**src/rtl/uart_rx_pkg.sv**
```systemverilog
// uart_rx_pkg: receiver state encoding plus baud-divider and counter-width helpers
package uart_rx_pkg;

    typedef enum logic [2:0] {IDLE, START, DATA, PARITY, STOP, WAIT_HI} rx_state_t;

    // Clock cycles per oversampling tick, truncated.
    function automatic int baud_div(input int clk_hz, input int baud, input int os);
        return clk_hz / (baud * os);
    endfunction

    // Width of a counter that must reach n-1.
    function automatic int cnt_w(input int n);
        return n > 1 ? $clog2(n) : 1;
    endfunction

endpackage

```
**src/rtl/uart_baud_tick.sv**
```systemverilog
// uart_baud_tick: single-clock oversampling tick enable, phase-lockable by clr/en
// Ports: clk, areset_n (async, active-low), clr (restart phase), en (run counter),
//        tick (one-cycle pulse every DIV cycles while en).
module uart_baud_tick
    import uart_rx_pkg::*;
#(
    parameter int DIV = baud_div(100_000_000, 9600, 16)
) (
    input  logic clk,
    input  logic areset_n,
    input  logic clr,
    input  logic en,
    output logic tick
);

    localparam int W = cnt_w(DIV);
    localparam logic [W-1:0] TOP = W'(DIV - 1);

    logic [W-1:0] cnt;

    always_ff @(posedge clk or negedge areset_n) begin
        if (!areset_n)
            cnt <= '0;
        else
            cnt <= (clr || !en || cnt == TOP) ? '0 : cnt + 1'b1;
    end

    assign tick = en && cnt == TOP;

endmodule

```
**src/rtl/uart_rx_ctrl.sv**
```systemverilog
// uart_rx_ctrl: oversampling UART receiver with mid-bit sampling and valid/ready output
// Ports: clk, areset_n (async, active-low), rx (async line, idle high),
//        rx_data/rx_valid/rx_ready (byte handshake), busy (not IDLE),
//        frame_err, overrun, par_err (one-cycle pulses).
// Optional: UART_RX_PARITY_EN adds an even-parity bit, the PARITY state and par_err.
module uart_rx_ctrl
    import uart_rx_pkg::*;
#(
    parameter int CLK_HZ     = 100_000_000,
    parameter int BAUD       = 9600,
    parameter int OVERSAMPLE = 16,
    parameter int DATA_BITS  = 8
) (
    input  logic                 clk,
    input  logic                 areset_n,
    input  logic                 rx,
    output logic [DATA_BITS-1:0] rx_data,
    output logic                 rx_valid,
    input  logic                 rx_ready,
    output logic                 busy,
    output logic                 frame_err,
`ifdef UART_RX_PARITY_EN
    output logic                 par_err,
`endif
    output logic                 overrun
);

    localparam int DIV = baud_div(CLK_HZ, BAUD, OVERSAMPLE);
    localparam int SW  = cnt_w(OVERSAMPLE);
    localparam int BW  = cnt_w(DATA_BITS);
    localparam logic [SW-1:0] MID   = SW'(OVERSAMPLE / 2 - 1);
    localparam logic [SW-1:0] LAST  = SW'(OVERSAMPLE - 1);
    localparam logic [BW-1:0] BLAST = BW'(DATA_BITS - 1);

    rx_state_t            state;
    logic                 rx_m, rx_s, tick, bit_end, deliver;
    logic [SW-1:0]        scnt;
    logic [BW-1:0]        bcnt;
    logic [DATA_BITS-1:0] shreg;
`ifdef UART_RX_PARITY_EN
    logic                 par_bad;
`endif

    // Reset to the idle level so a reset never looks like a start edge.
    always_ff @(posedge clk or negedge areset_n) begin
        if (!areset_n)
            {rx_m, rx_s} <= 2'b11;
        else
            {rx_m, rx_s} <= {rx, rx_m};
    end

    // Tick phase is frozen while waiting for an edge, so the first tick lands
    // DIV cycles after the start edge is seen.
    uart_baud_tick #(.DIV(DIV)) u_tick (
        .clk      (clk),
        .areset_n (areset_n),
        .clr      (state == IDLE && !rx_s),
        .en       (state != IDLE && state != WAIT_HI),
        .tick     (tick)
    );

    assign busy = state != IDLE;

    always_comb begin
        bit_end = tick && scnt == LAST;
`ifdef UART_RX_PARITY_EN
        deliver = state == STOP && bit_end && rx_s && !par_bad;
`else
        deliver = state == STOP && bit_end && rx_s;
`endif
    end

    always_ff @(posedge clk or negedge areset_n) begin
        if (!areset_n) begin
            state     <= IDLE;
            scnt      <= '0;
            bcnt      <= '0;
            shreg     <= '0;
            rx_data   <= '0;
            rx_valid  <= 1'b0;
            frame_err <= 1'b0;
            overrun   <= 1'b0;
`ifdef UART_RX_PARITY_EN
            par_err   <= 1'b0;
            par_bad   <= 1'b0;
`endif
        end else begin
            frame_err <= 1'b0;
            overrun   <= 1'b0;
`ifdef UART_RX_PARITY_EN
            par_err   <= 1'b0;
`endif
            if (rx_valid && rx_ready)
                rx_valid <= 1'b0;
            // A delivery overrides the handshake clear above.
            if (deliver) begin
                if (!rx_valid || rx_ready) begin
                    rx_data  <= shreg;
                    rx_valid <= 1'b1;
                end else begin
                    overrun <= 1'b1;
                end
            end
            case (state)
                IDLE: if (!rx_s) begin
                    state <= START;
                    scnt  <= '0;
                    bcnt  <= '0;
                end
                START: if (tick) begin
                    scnt <= (scnt == MID) ? '0 : scnt + 1'b1;
                    if (scnt == MID)
                        state <= rx_s ? IDLE : DATA;
                end
                DATA: if (tick) begin
                    scnt <= bit_end ? '0 : scnt + 1'b1;
                    if (bit_end) begin
                        shreg <= {rx_s, shreg[DATA_BITS-1:1]};
                        bcnt  <= bcnt + 1'b1;
`ifdef UART_RX_PARITY_EN
                        if (bcnt == BLAST)
                            state <= PARITY;
`else
                        if (bcnt == BLAST)
                            state <= STOP;
`endif
                    end
                end
`ifdef UART_RX_PARITY_EN
                PARITY: if (tick) begin
                    scnt <= bit_end ? '0 : scnt + 1'b1;
                    if (bit_end) begin
                        par_bad <= ^{shreg, rx_s};
                        state   <= STOP;
                    end
                end
`endif
                STOP: if (tick) begin
                    scnt <= bit_end ? '0 : scnt + 1'b1;
                    if (bit_end) begin
                        state     <= rx_s ? IDLE : WAIT_HI;
                        frame_err <= !rx_s;
`ifdef UART_RX_PARITY_EN
                        par_err   <= rx_s && par_bad;
`endif
                    end
                end
                // Hold off until the line returns high so a break is one error.
                WAIT_HI: if (rx_s)
                    state <= IDLE;
                default: state <= IDLE;
            endcase
        end
    end

endmodule

```
**config.mk**
```make
export PLATFORM = ihp-sg13g2
export DESIGN_NAME = uart_rx_ctrl
export DESIGN_NICKNAME = d
export VERILOG_FILES = /design/src/rtl/uart_rx_pkg.sv /design/src/rtl/uart_baud_tick.sv /design/src/rtl/uart_rx_ctrl.sv
export SDC_FILE = /design/constraint.sdc
export NUM_CORES = 1
export LEC_CHECK = 0
export ABC_AREA = 1
export BUFFER_PORTS_ARGS = -buffer_cell sg13g2_buf_2
export CAP_MARGIN = 0
export CORE_UTILIZATION = 50
export DETAILED_ROUTE_END_ITERATION = 6
export HOLD_SLACK_MARGIN = 0.03
export PLACE_DENSITY = 0.8
export SETUP_SLACK_MARGIN = 0.4
export SYNTH_ARGS = -nofsm -noshare
export SYNTH_HDL_FRONTEND = slang
export SYNTH_HIERARCHICAL = 1
export SYNTH_SLANG_ARGS = --single-unit
```
**constraint.sdc**
```tcl
create_clock -name clk -period 1.6 [get_ports clk]
set_input_delay 0.32 -clock clk [delete_from_list [all_inputs] [get_ports clk]]
set_output_delay 0.32 -clock clk [all_outputs]
set_load 0.01 [all_outputs]
```
Word-level counts from Yosys, hierarchy flattened
Cells that the tools add are included.

cells by class
  add/subtract/negate cells = 3
  eq/ne operators = 19
  multiplexer cells = 31
  reduce and logical (&&, ||, !) cells = 23

operators by type and width
  operator               count
  $mux 3                 13
  $mux 4                 5
  $ne 2x2->1 const B     9
  $pmux 3 s5             1
  $pmux 4 s3             1
  $add 10x1->10 const B  1
  $eq 10x10->1 const B   1
  $mux 10                1
  $eq 3x3->1 const B     3
  $reduce_and 9->1       1
  $mux 1                 8
  $reduce_and 4->1       2
  $logic_and 1x1->1      7
  $pmux 3 s2             1
  $reduce_bool 3->1      2
  $add 4x1->4 const B    1
  $eq 4x3->1 const B     1
  $eq 4x4->1 const B     1
  $add 3x1->3 const B    1
  $eq 3x1->1 const B     1
  $eq 3x2->1 const B     1
  $logic_not 1->1        3
  $logic_not 3->1        1
  $logic_or 1x1->1       3
  7 further kinds        7

storage, ports and cells
  register bits = 41
  output and inout bits = 12
  word-level logic and storage cells = 87

Logic depth before layout (Yosys ltp)
Gate-level depths: netlist of run 1.

  depth after elaboration = 7
  depth in mapped cells = 12
  mapped depth without buffers = 12

Cells and area by module
The synthesis of run 1 kept the hierarchy.

modules (own cells, without submodules)
  module          times used  cells each  area each (µm²)  seq. area each (µm²)
  uart_rx_ctrl    1           163         2594.6           1518.7
  uart_baud_tick  1           55          870.9            489.9

Worst setup path before layout of run 1
Ideal clock, no wire load.

  path kind = register -> register
  from = reg u_tick.cnt[9]
  to = reg rx_data[3]
  data arrival time = 1.207 ns
  setup slack = 0.267 ns
  cell stages (with the launch flop) = 13
  path buffers = 1
  cell sequence = dfrbpq_1 > inv_1 > nor2_1 > nand3_1 > nor4_1 > and2_1 > inv_1 > nor3_2 > nand2_2 > nor2b_2 > buf_8 > nand2_2 > o21ai_1

between the ends
  cells in the longest elaborated chain, start to end = 6

RTL lines
  item                               line                  RTL
  start, declared                    uart_baud_tick.sv:19  logic [W-1:0] cnt;
  start signal, assigned             uart_baud_tick.sv:25  cnt <= (clr || !en || cnt == TOP) ? '0 : cnt + 1'b1;
  $eq 10x10->1                       uart_baud_tick.sv:28  assign tick = en && cnt == TOP;
  $logic_and 1x1->1                  uart_baud_tick.sv:28
  named net tick                     uart_rx_ctrl.sv:36    logic rx_m, rx_s, tick, bit_end, deliver;
  $logic_and 1x1->1                  uart_rx_ctrl.sv:65    bit_end = tick && scnt == LAST;
  $logic_and 1x1->1 (2 in a row)     uart_rx_ctrl.sv:69    deliver = state == STOP && bit_end && rx_s;
  $reduce_and 2->1 (no source line)  --
  end signal, assigned               uart_rx_ctrl.sv:98    rx_data <= shreg;
  end, declared                      uart_rx_ctrl.sv:17    output logic [DATA_BITS-1:0] rx_data,

The timed path passes the listed nets, and every way through them passes these cells.
A chain may end at the register's enable or synchronous reset.

Final worst setup path of run 1
  from = reg u_tick.cnt[7]
  to = reg rx_data[5]

Same word-level chain as after synthesis.

==> results of run 1 <==
[kinds of logic after synthesis]
logic type,Yosys count
and+or+nand+nor,121
DFF,41
buffers and inverters,30
AOI/OAI and AO/OA,25
muxes,1
[power groups by stage]
stage	logic, mW	clock network [mW]	registers (mW)
2_1_floorplan	0.407	0	1.57
3_3_place_gp	0.539	0	1.58
3_5_place_dp	0.547	0	1.58
4_1_cts	0.635	0.474	1.56
5_1_grt	0.768	0.522	1.58
6_report	0.694	0.460	1.57
[critical path: cells and delay by family, from the launching register on]
| kind | cells | cell delay, ps |
|---|---|---|
| AO/OA/AOI/OAI | 1 | 40 |
| buffers and inverters | 3 | 220 |
| flip-flops | 1 | 200 |
| AND/OR/NAND/NOR | 8 | 800 |
[area by class of cell]
class,instances,area (µm²)
sequential,41,2020
clock buffer,9,131
fill,319,2320
inverter,28,161
timing repair buffer,58,517
multi-input combinational,147,1370
clock inverter,7,38.1
[sequential cells by signal (all words and copies together), names as in the netlist, 3 cells and up]
signal / count
rx_data: 8
shreg: 8
bcnt: 3
u_tick/cnt: 10
scnt: 4
state: 3
[metrics by stage]
step | std cells | hold WS, ps | setup slack [ps] | utilization | power, mW
2_1_floorplan | 218 | 184 | 314 | - | 1.97
3_3_place_gp | 243 | 186 | 207 | 0.561 | 2.11
3_5_place_dp | 243 | 186 | 152 | 0.561 | 2.13
4_1_cts | 274 | 185 | 261 | 0.619 | 2.67
5_1_grt | 290 | 167 | 113 | 0.646 | 2.86
6_report | 290 | 195 | 229 | 0.646 | 2.72
[cell usage in the layout, fill, tap and decap left out, types with 4 or more instances in the layout]
master and count:
nand2_1 28, nor2b_1 5, nor3_1 7, buf_4 10, dfrbpq_2 5, nand2_2 17
a21oi_1 8, buf_2 22, dfrbpq_1 36, nor2b_2 4, o21ai_1 14, inv_2 5
nor2_2 10, buf_1 32, nand3_1 17, nor2_1 22, inv_1 30
[cells in the mapped netlist, types with 7 or more instances]
master / n
nor2b_1: 7
o21ai_1: 14
nand2_1: 38
nor2_1: 32
dfrbpq_1: 41
nand3_1: 17
a21oi_1: 10
inv_1: 27
nor3_1: 7
nand2_2: 7
[routing by layer]
layer,wire length [µm],vias to the layer above
Metal5,22,-
Metal4,176,3
Metal1,-,865
Metal2,3080,670
Metal3,2380,30
[final timing paths]
check / startpoint / endpoint / slack (ps)
min: rx / rx_m$_DFF_PN1_ / 200
min reg2reg: rx_m$_DFF_PN1_ / rx_s$_DFF_PN1_ / 200
max reg2reg: u_tick/cnt[7]$_DFF_PN0_ / rx_data[5]$_DFFE_PN0P_ / 230
max in group asynchronous: areset_n / u_tick/cnt[0]$_DFF_PN0_ / 970
min in group asynchronous: areset_n / u_tick/cnt[4]$_DFF_PN0_ / 330
max: u_tick/cnt[7]$_DFF_PN0_ / rx_data[5]$_DFFE_PN0P_ / 230
[what timing repair did]
action,CTS,global route
setup buffers,15,16
setup endpoints to repair,30,39
gates resized for setup,24,18
pin swaps,7,12
==> impl_metrics.py, run 1 <==
metrics = {
    "yosys": {
        "synth.area.top_cells": "dfrbpq_1 58%, nand2_1 8.0%, nor2_1 6.7%",
        "synth_comb_area_leader": "simple AND/OR/NAND/NOR gates",
        "synth_xor_area_frac": 0,
        "seq_area_frac_synth": 0.580,
        "synth_top_area_share": 0.580,
        "syn-mean-instance-area_um2": 15.9,
        "synth_nets": 222,
        "synthesis.area_mm2": 0.00347,
        "synth-main-ff-cell": "dfrbpq_1",
        "yosys_register_bits": 41,
        "synth_compound_area_frac": 0.0670,
        "yosysWarnings": 4,
        "synthMuxAreaShare": 0.00524,
        "yosysUniqueCellTypes": 21,
        "syn_inst": 218,
        "synth.largest_area_cell": "dfrbpq_1",
        "synth-simple-area-share": 0.294,
    },
    "power": {
        "p_comb_frac": 0.255,
        "ir_drop_mv": 3.15,
        "power_density_mw_per_mm2": 643,
        "p_leak_nw": 171,
        "net-switching-power_uw": 710,
        "p_int_mw": 2.01,
        "p_sw_frac": 0.261,
        "clockPowerShare": 0.169,
        "power_frac_seq": 0.577,
    },
    "placement": {
        "place_area_mm2": 0.00368,
        "port_buffers": 15,
        "place.gp.congestion": 0.448,
        "hpwlAfterDp_mm": 3.72,
    },
    "sta": {
        "fin_skew_ps": 7.54,
        "final-hold-violation-count": 0,
        "setup_tns_ps": 0,
        "rsz0062_at_grt": "yes",
        "slew_viol_final": 0,
        "finalCriticalPeriod_ps": 1370,
        "max_slew_margin": 0.911,
        "min_period_over_period": 0.857,
        "worst_pin_slew_ps": 224,
        "drv_fanout": 0,
        "setup_violations": 0,
        "max_freq_mhz": 729,
    },
    "final_layout": {
        "syn2layout_area_growth_pct": 22.3,
        "fin_area_mm2": 0.00424,
        "drive_above_1_share": 0.290,
        "final_nets": 289,
        "antenna_cells": 0,
    },
    "grt": {
        "antenna_found_initial": 0,
        "grt_max_degree": 9,
        "gr-usage-all-layers": 0.0565,
        "metal3_usage": 0.0896,
        "metal2_usage": 0.142,
        "grt_pass1_wl_mm": 8.63,
        "busiest_layer": "Metal2",
        "grt-ovfl-total": 0,
        "grt_pass1_vias": 1490,
        "use_metal4": 0.00102,
    },
    "cts": {
        "htreeDepth": 3,
        "postCtsHoldBufs": 0,
        "cts.sinks": 41,
        "cts_inserted_buffers": 9,
        "insertion_delay_ps": 230,
        "clockBufferDepth": 2,
        "cts.clk_slew.worst_paths_ps": 50,
        "root_buffer": "buf_4",
        "cts_tree": "done",
    },
    "setup_path": {
        "crit_path_start_kind": "flop",
        "slowest_stage": "dfrbpq_1",
        "max_stage_delay_ps": 200,
        "path_cells": "inv_2, nor2_2, nand3_1, nor4_2, and2_1, inv_2, nor3_2, nand2_2, nor2b_2, buf_4, nand2_1, o21ai_1",
        "critical_path_arrival_ps": 1470,
        "reg2reg_depth": 12,
        "crit_type": "flop to flop",
        "crit_fanout": 8,
        "worstPathRequired_ps": 1700,
        "cp-end-kind": "flop",
        "crit_top_cell": "inv_2",
    },
    "routing": {
        "wl_mm": 5.65,
        "vias": 1568,
        "viasPerCell": 5.41,
        "drt_first_iter_violations": 69,
        "ant_nets": 0,
        "route.detailed.drc": 0,
        "dr.pass1.iters": 4,
        "routedWlPerCell_um": 19.5,
    },
    "floorplan": {
        "n_tap_cell": 0,
        "rows": 21,
        "fp.dieArea_mm2": 0.0140,
        "die_w_um": 118,
        "start_util": 0.529,
        "fp.dieH_um": 118,
        "core_area_mm2": 0.00655,
        "io_pins": 16,
    },
    "hold_path": {
        "holdCritPathClass": "input pin to flop",
        "holdPathStages": 2,
    },
    "flow_run": {
        "drv_cap": 0,
    },
    "run_status": {
        "status": "complete, no violations",
    },
}
Power figures use the tool's default switching activity.
==> run 2, diff against run 1 <==
ABC_AREA = default   (was 1)
CORE_MARGIN = 20   (was default)
GPL_TIMING_DRIVEN = 0   (was default)
==> run 2 against run 1 <==
Effect of this change: the flow now finishes with violations (setup timing); sequential cell count did not move; sequential power barely moved; routed wire length fell by 0.96%; highest routed layer is now Metal4.
==> impl_metrics.py, run 2 <==
metrics = {
    "run_status": {
        "violations": "setup timing",
        "status": "complete, but fails checks",
    },
    "grt": {
        "grt-ovfl-total": 0,
        "gr-usage-all-layers": 0.0515,
        "grt_pass1_wl_mm": 8.88,
        "grt_max_degree": 9,
        "grt_pass1_vias": 1545,
        "antenna_found_initial": 0,
    },
    "yosys": {
        "yosysMostFrequentCell": "dfrbpq_1",
        "yosysUniqueCellTypes": 28,
        "seq_area_frac_synth": 0.579,
        "yosys-top-cells-count": "41 x dfrbpq_1, 17 x nor2_1, 16 x mux2_1",
        "yosysWarnings": 4,
        "synth-main-ff-cell": "dfrbpq_1",
        "yosys_register_bits": 41,
        "syn_inst": 178,
        "syn-mean-instance-area_um2": 19.5,
        "synth.largest_area_cell": "dfrbpq_1",
        "synth_nets": 182,
        "synth.area.top_cells": "dfrbpq_1 58%, mux2_1 8.4%, nor2_1 3.6%",
        "synthesis.area_mm2": 0.00347,
        "synth_top_area_share": 0.579,
    },
    "floorplan": {
        "core_area_mm2": 0.00659,
        "fp.dieArea_mm2": 0.0152,
        "die_w_um": 123,
        "rows": 21,
        "start_util": 0.526,
        "fp.dieH_um": 123,
        "io_pins": 16,
        "n_tap_cell": 0,
    },
    "routing": {
        "viasPerCell": 5.94,
        "ant_nets": 0,
        "vias": 1462,
        "routedWlPerCell_um": 22.8,
        "wl_mm": 5.60,
        "drt_first_iter_violations": 58,
        "dr.pass1.iters": 4,
        "route.detailed.drc": 0,
    },
    "cts": {
        "postCtsHoldBufs": 0,
        "cts_inserted_buffers": 9,
        "htreeDepth": 3,
        "cts.clk_slew.worst_paths_ps": 50,
        "root_buffer": "buf_4",
        "cts_tree": "done",
        "insertion_delay_ps": 230,
        "clockBufferDepth": 2,
        "cts.sinks": 41,
    },
    "setup_path": {
        "critical_path_arrival_ps": 1710,
        "slowest_stage": "dfrbpq_1",
        "startpoint": "state[2]$_DFFE_PN0P_",
        "crit_family": "simple AND/OR/NAND/NOR gates",
        "crit_fanout": 8,
        "crit_buf_inv": 5,
        "max_stage_delay_ps": 190,
        "r2r-start": "state[2]$_DFFE_PN0P_",
        "cp-end-kind": "flop",
        "crit_path_start_kind": "flop",
        "crit_type": "flop to flop",
        "path_cells": "buf_8, buf_16, and2_1, o21ai_1, inv_1, nor3_2, and4_2, buf_2, and4_1, nand3_1, buf_8, mux2_1",
        "worstPathRequired_ps": 1710,
        "crit_top_cell": "buf_8",
    },
    "sta": {
        "final-hold-violation-count": 0,
        "worst_pin_slew_ps": 324,
        "holdWs_ps": 193,
        "max_slew_margin": 0.871,
        "finalCriticalPeriod_ps": 1600,
        "max_freq_mhz": 623,
        "rsz0062_at_grt": "yes",
        "setup_slack_ps": -4.70,
        "drv_fanout": 0,
        "setup_violations": 5,
        "min_period_over_period": 1.00,
        "slew_viol_final": 0,
        "fin_skew_ps": 10.8,
    },
    "flow_run": {
        "drv_cap": 0,
    },
    "placement": {
        "port_buffers": 15,
        "hpwlAfterDp_mm": 3.45,
        "place.gp.congestion": 0.512,
        "dp_slack_ps": -234,
    },
    "final_layout": {
        "drive_above_1_share": 0.256,
        "top_regs": "u_tick/cnt x10, rx_data x8, shreg x8",
        "largest_reg_flops": 10,
        "syn2layout_area_growth_pct": 24.8,
        "layout_commonest_cell": "dfrbpq_1",
        "final_cell_mix": "38 x dfrbpq_1, 27 x buf_1, 20 x inv_1",
        "antenna_cells": 0,
        "largest-register": "u_tick/cnt",
        "final_nets": 245,
    },
    "hold_path": {
        "min_from": "rx",
        "holdCritPathClass": "input pin to flop",
    },
    "power": {
        "ir_drop_mv": 4.50,
        "p_leak_nw": 173,
        "power_density_mw_per_mm2": 506,
    },
}
==> run 2: cell types whose count changed after synthesis, moves of 4 or more <==
cell	delta
xnor2_1	+8
nand2_1	-27
a21oi_1	-6
inv_1	-14
nand4_1	+4
nand3_1	-6
mux2_1	+15
nand2_2	-7
nor2_1	-15
a21o_1	+4
==> run 2: stage by stage <==
step                cells  TNS [ps]  total power, mW   util  instance area [µm²]
global placement      193         0             1.70  0.552                 3640
CTS                   243         0             2.16  0.640                 4220
global route          246     -1240             2.27  0.657                 4330
floorplan             178         0             1.66      -                 3500
detailed placement    204     -2330             1.71  0.564                 3720
finish                246     -11.9             2.19  0.657                 4330
==> run 2: report_power, final <==
part / switching, mW / internal (mW)
clock network: 0.239 / 0.220
logic: 0.0879 / 0.0910
registers: 0.0551 / 1.50
==> run 2: cells by family (layout without fill, tap and decap cells) <==
logic type / count (synthesis) / count (layout) / share of synthesized area
flops: 41 / 41 / 0.579
xor+xnor: 9 / 9 / 0.0377
compound gates: 22 / 22 / 0.0638
mux: 17 / 17 / 0.0894
buf+inv: 19 / 87 / 0.0450
simple gates: 70 / 70 / 0.185
==> run 2: timing repair <==
action	CTS	global route
gates resized for setup	21	20
hold endpoints to repair	0	0
setup buffers	23	3
pin swaps	5	14
endpoints found under the setup margin	40	40
==> run 2: final cells by class <==
type                    instances  area, µm²
plain buffers                   6        112
clock buffers                   9        131
clock inverters                 7       38.1
fillers                       304       2260
inverters                      13       70.8
multi-input cells             118       1370
flip-flops and latches         41       2010
repair buffers                 52        595
==> run 2: worst paths after layout <==
path / to / depth (start not counted) / slack (ps)
max in group asynchronous: rx_data[3]$_DFFE_PN0P_ / 4 / 640
min: rx_m$_DFF_PN1_ / 2 / 190
max: rx_data[4]$_DFFE_PN0P_ / 12 / -5
max reg2reg: rx_data[4]$_DFFE_PN0P_ / 12 / -5
min reg2reg: rx_s$_DFF_PN1_ / 0 / 200
min in group asynchronous: u_tick/cnt[2]$_DFF_PN0_ / 1 / 270
==> run 2: routing by layer <==
layer	GRT usage	wire [µm]
Metal2	0.130	3090
Metal3	0.0807	2390
Metal4	0.00123	110
Metal5	0	0
==> run 2: worst reg2reg max path: stages (launching register included) <==
cell      delay [ps]
dfrbpq_1         190
buf_8             80
buf_16            70
and2_1            70
o21ai_1           80
inv_1             60
nor3_2           110
and4_2           190
buf_2             80
and4_1           150
nand3_1          130
buf_8            130
mux2_1           130
==> run 3, diff against run 2 <==
SYNTH_HIERARCHICAL = default   (was 1)
==> run 3 against run 2 <==
Effect of this change: largest cell class unchanged; sequential share of layout area shrank 0.94 points; total power grew 43%; utilization grew 0.83 points; routed wire length grew 14%; clock power is essentially flat; the run now ends clean; fmax grew 14%; critical endpoint is now rx_data[2]$_DFFE_PN0P_.
==> impl_metrics.py, run 3 <==
metrics = {
    "run_status": {
        "status": "complete, no violations",
    },
    "yosys": {
        "syn-mean-instance-area_um2": 18.9,
        "synth.largest_area_cell": "dfrbpq_1",
        "yosysWarnings": 1,
        "seq_area_frac_synth": 0.564,
        "synth.area.top_cells": "dfrbpq_1 56%, mux2_1 8.7%, nor2_1 3.9%",
        "yosys-top-cells-count": "41 x dfrbpq_1, 19 x nor2_1, 17 x mux2_1, 17 x nand2_1, 11 x inv_1",
        "synth_nets": 192,
        "synth-main-ff-cell": "dfrbpq_1",
        "yosys_register_bits": 41,
        "yosysMostFrequentCell": "dfrbpq_1",
        "syn_inst": 188,
        "synthesis.area_mm2": 0.00356,
        "synth_top_area_share": 0.564,
        "yosysUniqueCellTypes": 30,
    },
    "cts": {
        "root_buffer": "buf_4",
        "cts.clk_slew.worst_paths_ps": 40,
        "clockBufferDepth": 2,
        "htreeDepth": 3,
        "postCtsHoldBufs": 0,
        "insertion_delay_ps": 230,
        "cts.sinks": 41,
        "cts_inserted_buffers": 9,
        "cts_tree": "done",
    },
    "sta": {
        "drv_fanout": 0,
        "fin_skew_ps": 4.67,
        "slew_viol_final": 0,
        "setup_violations": 0,
        "final-hold-violation-count": 0,
        "finalCriticalPeriod_ps": 1410,
        "rsz0062_at_grt": "yes",
        "max_freq_mhz": 711,
        "setup_tns_ps": 0,
        "worst_pin_slew_ps": 298,
        "min_period_over_period": 0.879,
        "max_slew_margin": 0.881,
    },
    "setup_path": {
        "cp-end-kind": "flop",
        "crit_fanout": 8,
        "crit_type": "flop to flop",
        "crit_path_start_kind": "flop",
        "critical_path_arrival_ps": 1520,
        "worstPathRequired_ps": 1710,
    },
    "final_layout": {
        "largest-register": "u_tick.cnt",
        "layout_commonest_cell": "dfrbpq_1",
        "syn2layout_area_growth_pct": 24.6,
        "antenna_cells": 0,
        "nFillCells": 299,
        "drive_above_1_share": 0.263,
        "top_regs": "u_tick.cnt x10, rx_data x8, shreg x8",
        "finalCoreUtilization": 0.665,
        "final_cell_mix": "34 x dfrbpq_1, 30 x buf_1, 20 x buf_2",
        "final_nets": 258,
        "fin_area_mm2": 0.00444,
        "largest_reg_flops": 10,
    },
    "placement": {
        "port_buffers": 15,
        "place_area_mm2": 0.00379,
        "hpwlAfterDp_mm": 3.96,
        "place.gp.congestion": 0.473,
    },
    "power": {
        "p_leak_nw": 171,
        "ir_drop_mv": 6.19,
        "power_density_mw_per_mm2": 707,
        "finalPower_mw": 3.14,
    },
    "floorplan": {
        "rows": 21,
        "fp.dieArea_mm2": 0.0155,
        "fp.dieH_um": 124,
        "n_tap_cell": 0,
        "io_pins": 16,
        "start_util": 0.534,
        "die_w_um": 124,
        "core_area_mm2": 0.00667,
    },
    "routing": {
        "dr.pass1.iters": 4,
        "metal4WireLength_um": 364,
        "viasPerCell": 6.10,
        "wl_metal3_mm": 2.46,
        "routedWlPerCell_um": 24.6,
        "drt_first_iter_violations": 120,
        "route.detailed.drc": 0,
        "vias": 1581,
        "metal2_length_mm": 3.54,
        "ant_nets": 0,
        "wl_mm": 6.37,
    },
    "grt": {
        "grt_max_degree": 9,
        "gr-usage-all-layers": 0.0562,
        "grt-ovfl-total": 0,
        "antenna_found_initial": 0,
        "grt_pass1_wl_mm": 9.63,
        "grt_pass1_vias": 1531,
    },
    "hold_path": {
        "holdCritPathClass": "input pin to flop",
    },
    "flow_run": {
        "drv_cap": 0,
    },
}
-- run 3: what timing repair did --
item,CTS,global route
endpoints found under the hold margin,0,0
setup buffers,24,8
gates resized for setup,12,30
endpoints found under the setup margin,43,44
pin swaps,9,15
-- run 3: area by class of cell --
| type | instances | area (µm²) | share of cell area |
|---|---|---|---|
| Sequential cell | 41 | 2020 | 0.456 |
| Multi-Input combinational cell | 131 | 1530 | 0.344 |
| Timing Repair Buffer | 55 | 553 | 0.125 |
| Clock buffer | 9 | 131 | 0.0294 |
| Buffer | 5 | 103 | 0.0233 |
| Inverter | 11 | 61.7 | 0.0139 |
| Clock inverter | 7 | 38.1 | 0.00859 |
-- run 3: through the flow --
step	worst slack [ps]	cells	hold slack, ps
6_report	194	259	192
5_1_grt	140	259	167
4_1_cts	321	251	180
3_5_place_dp	67.7	211	190
3_3_place_gp	184	203	184
2_1_floorplan	339	188	184
-- run 3: logic make-up (layout without fill, tap and decap cells) --
logic type | count (synthesis) | count (layout) | synth area share
multiplexers | 17 | 17 | 0.0867
buffers and inverters | 16 | 87 | 0.0316
XOR/XNOR | 12 | 12 | 0.0489
flip-flops | 41 | 41 | 0.564
AO/OA/AOI/OAI | 22 | 22 | 0.0611
AND/OR/NAND/NOR | 80 | 80 | 0.207
-- run 3: worst paths after layout --
check / from / to / slack, ps / depth (start not counted)
max: state[2]$_DFFE_PN0P_ / rx_data[2]$_DFFE_PN0P_ / 190 / 10
min: rx / rx_m$_DFF_PN1_ / 190 / 2
max reg2reg: state[2]$_DFFE_PN0P_ / rx_data[2]$_DFFE_PN0P_ / 190 / 10
min reg2reg: rx_m$_DFF_PN1_ / rx_s$_DFF_PN1_ / 200 / 0
max in group asynchronous: areset_n / rx_data[3]$_DFFE_PN0P_ / 500 / 5
min in group asynchronous: areset_n / shreg[6]$_DFFE_PN0P_ / 470 / 2
-- run 3: worst max-delay path: stages (launching register included) --
cell	delay, ps
dfrbpq_2	190
buf_8	80
buf_16	70
xnor2_1	100
buf_1	80
and2_1	80
buf_8	80
nor4_2	170
and3_1	180
buf_8	100
mux2_1	150
-- run 3: power breakdown --
part           internal [mW]  switching, mW
Sequential              1.49         0.0701
Combinational          0.620          0.497
Clock                  0.220          0.236
Total                   2.33          0.803
-- run 3: per-layer routing --
metal,global-route usage,part of all wire,vias up
Metal1,-,-,825
Metal2,0.155,0.56,700
Metal3,0.0790,0.39,54
Metal4,0.00121,0.057,2
Metal5,0,0.0011,-
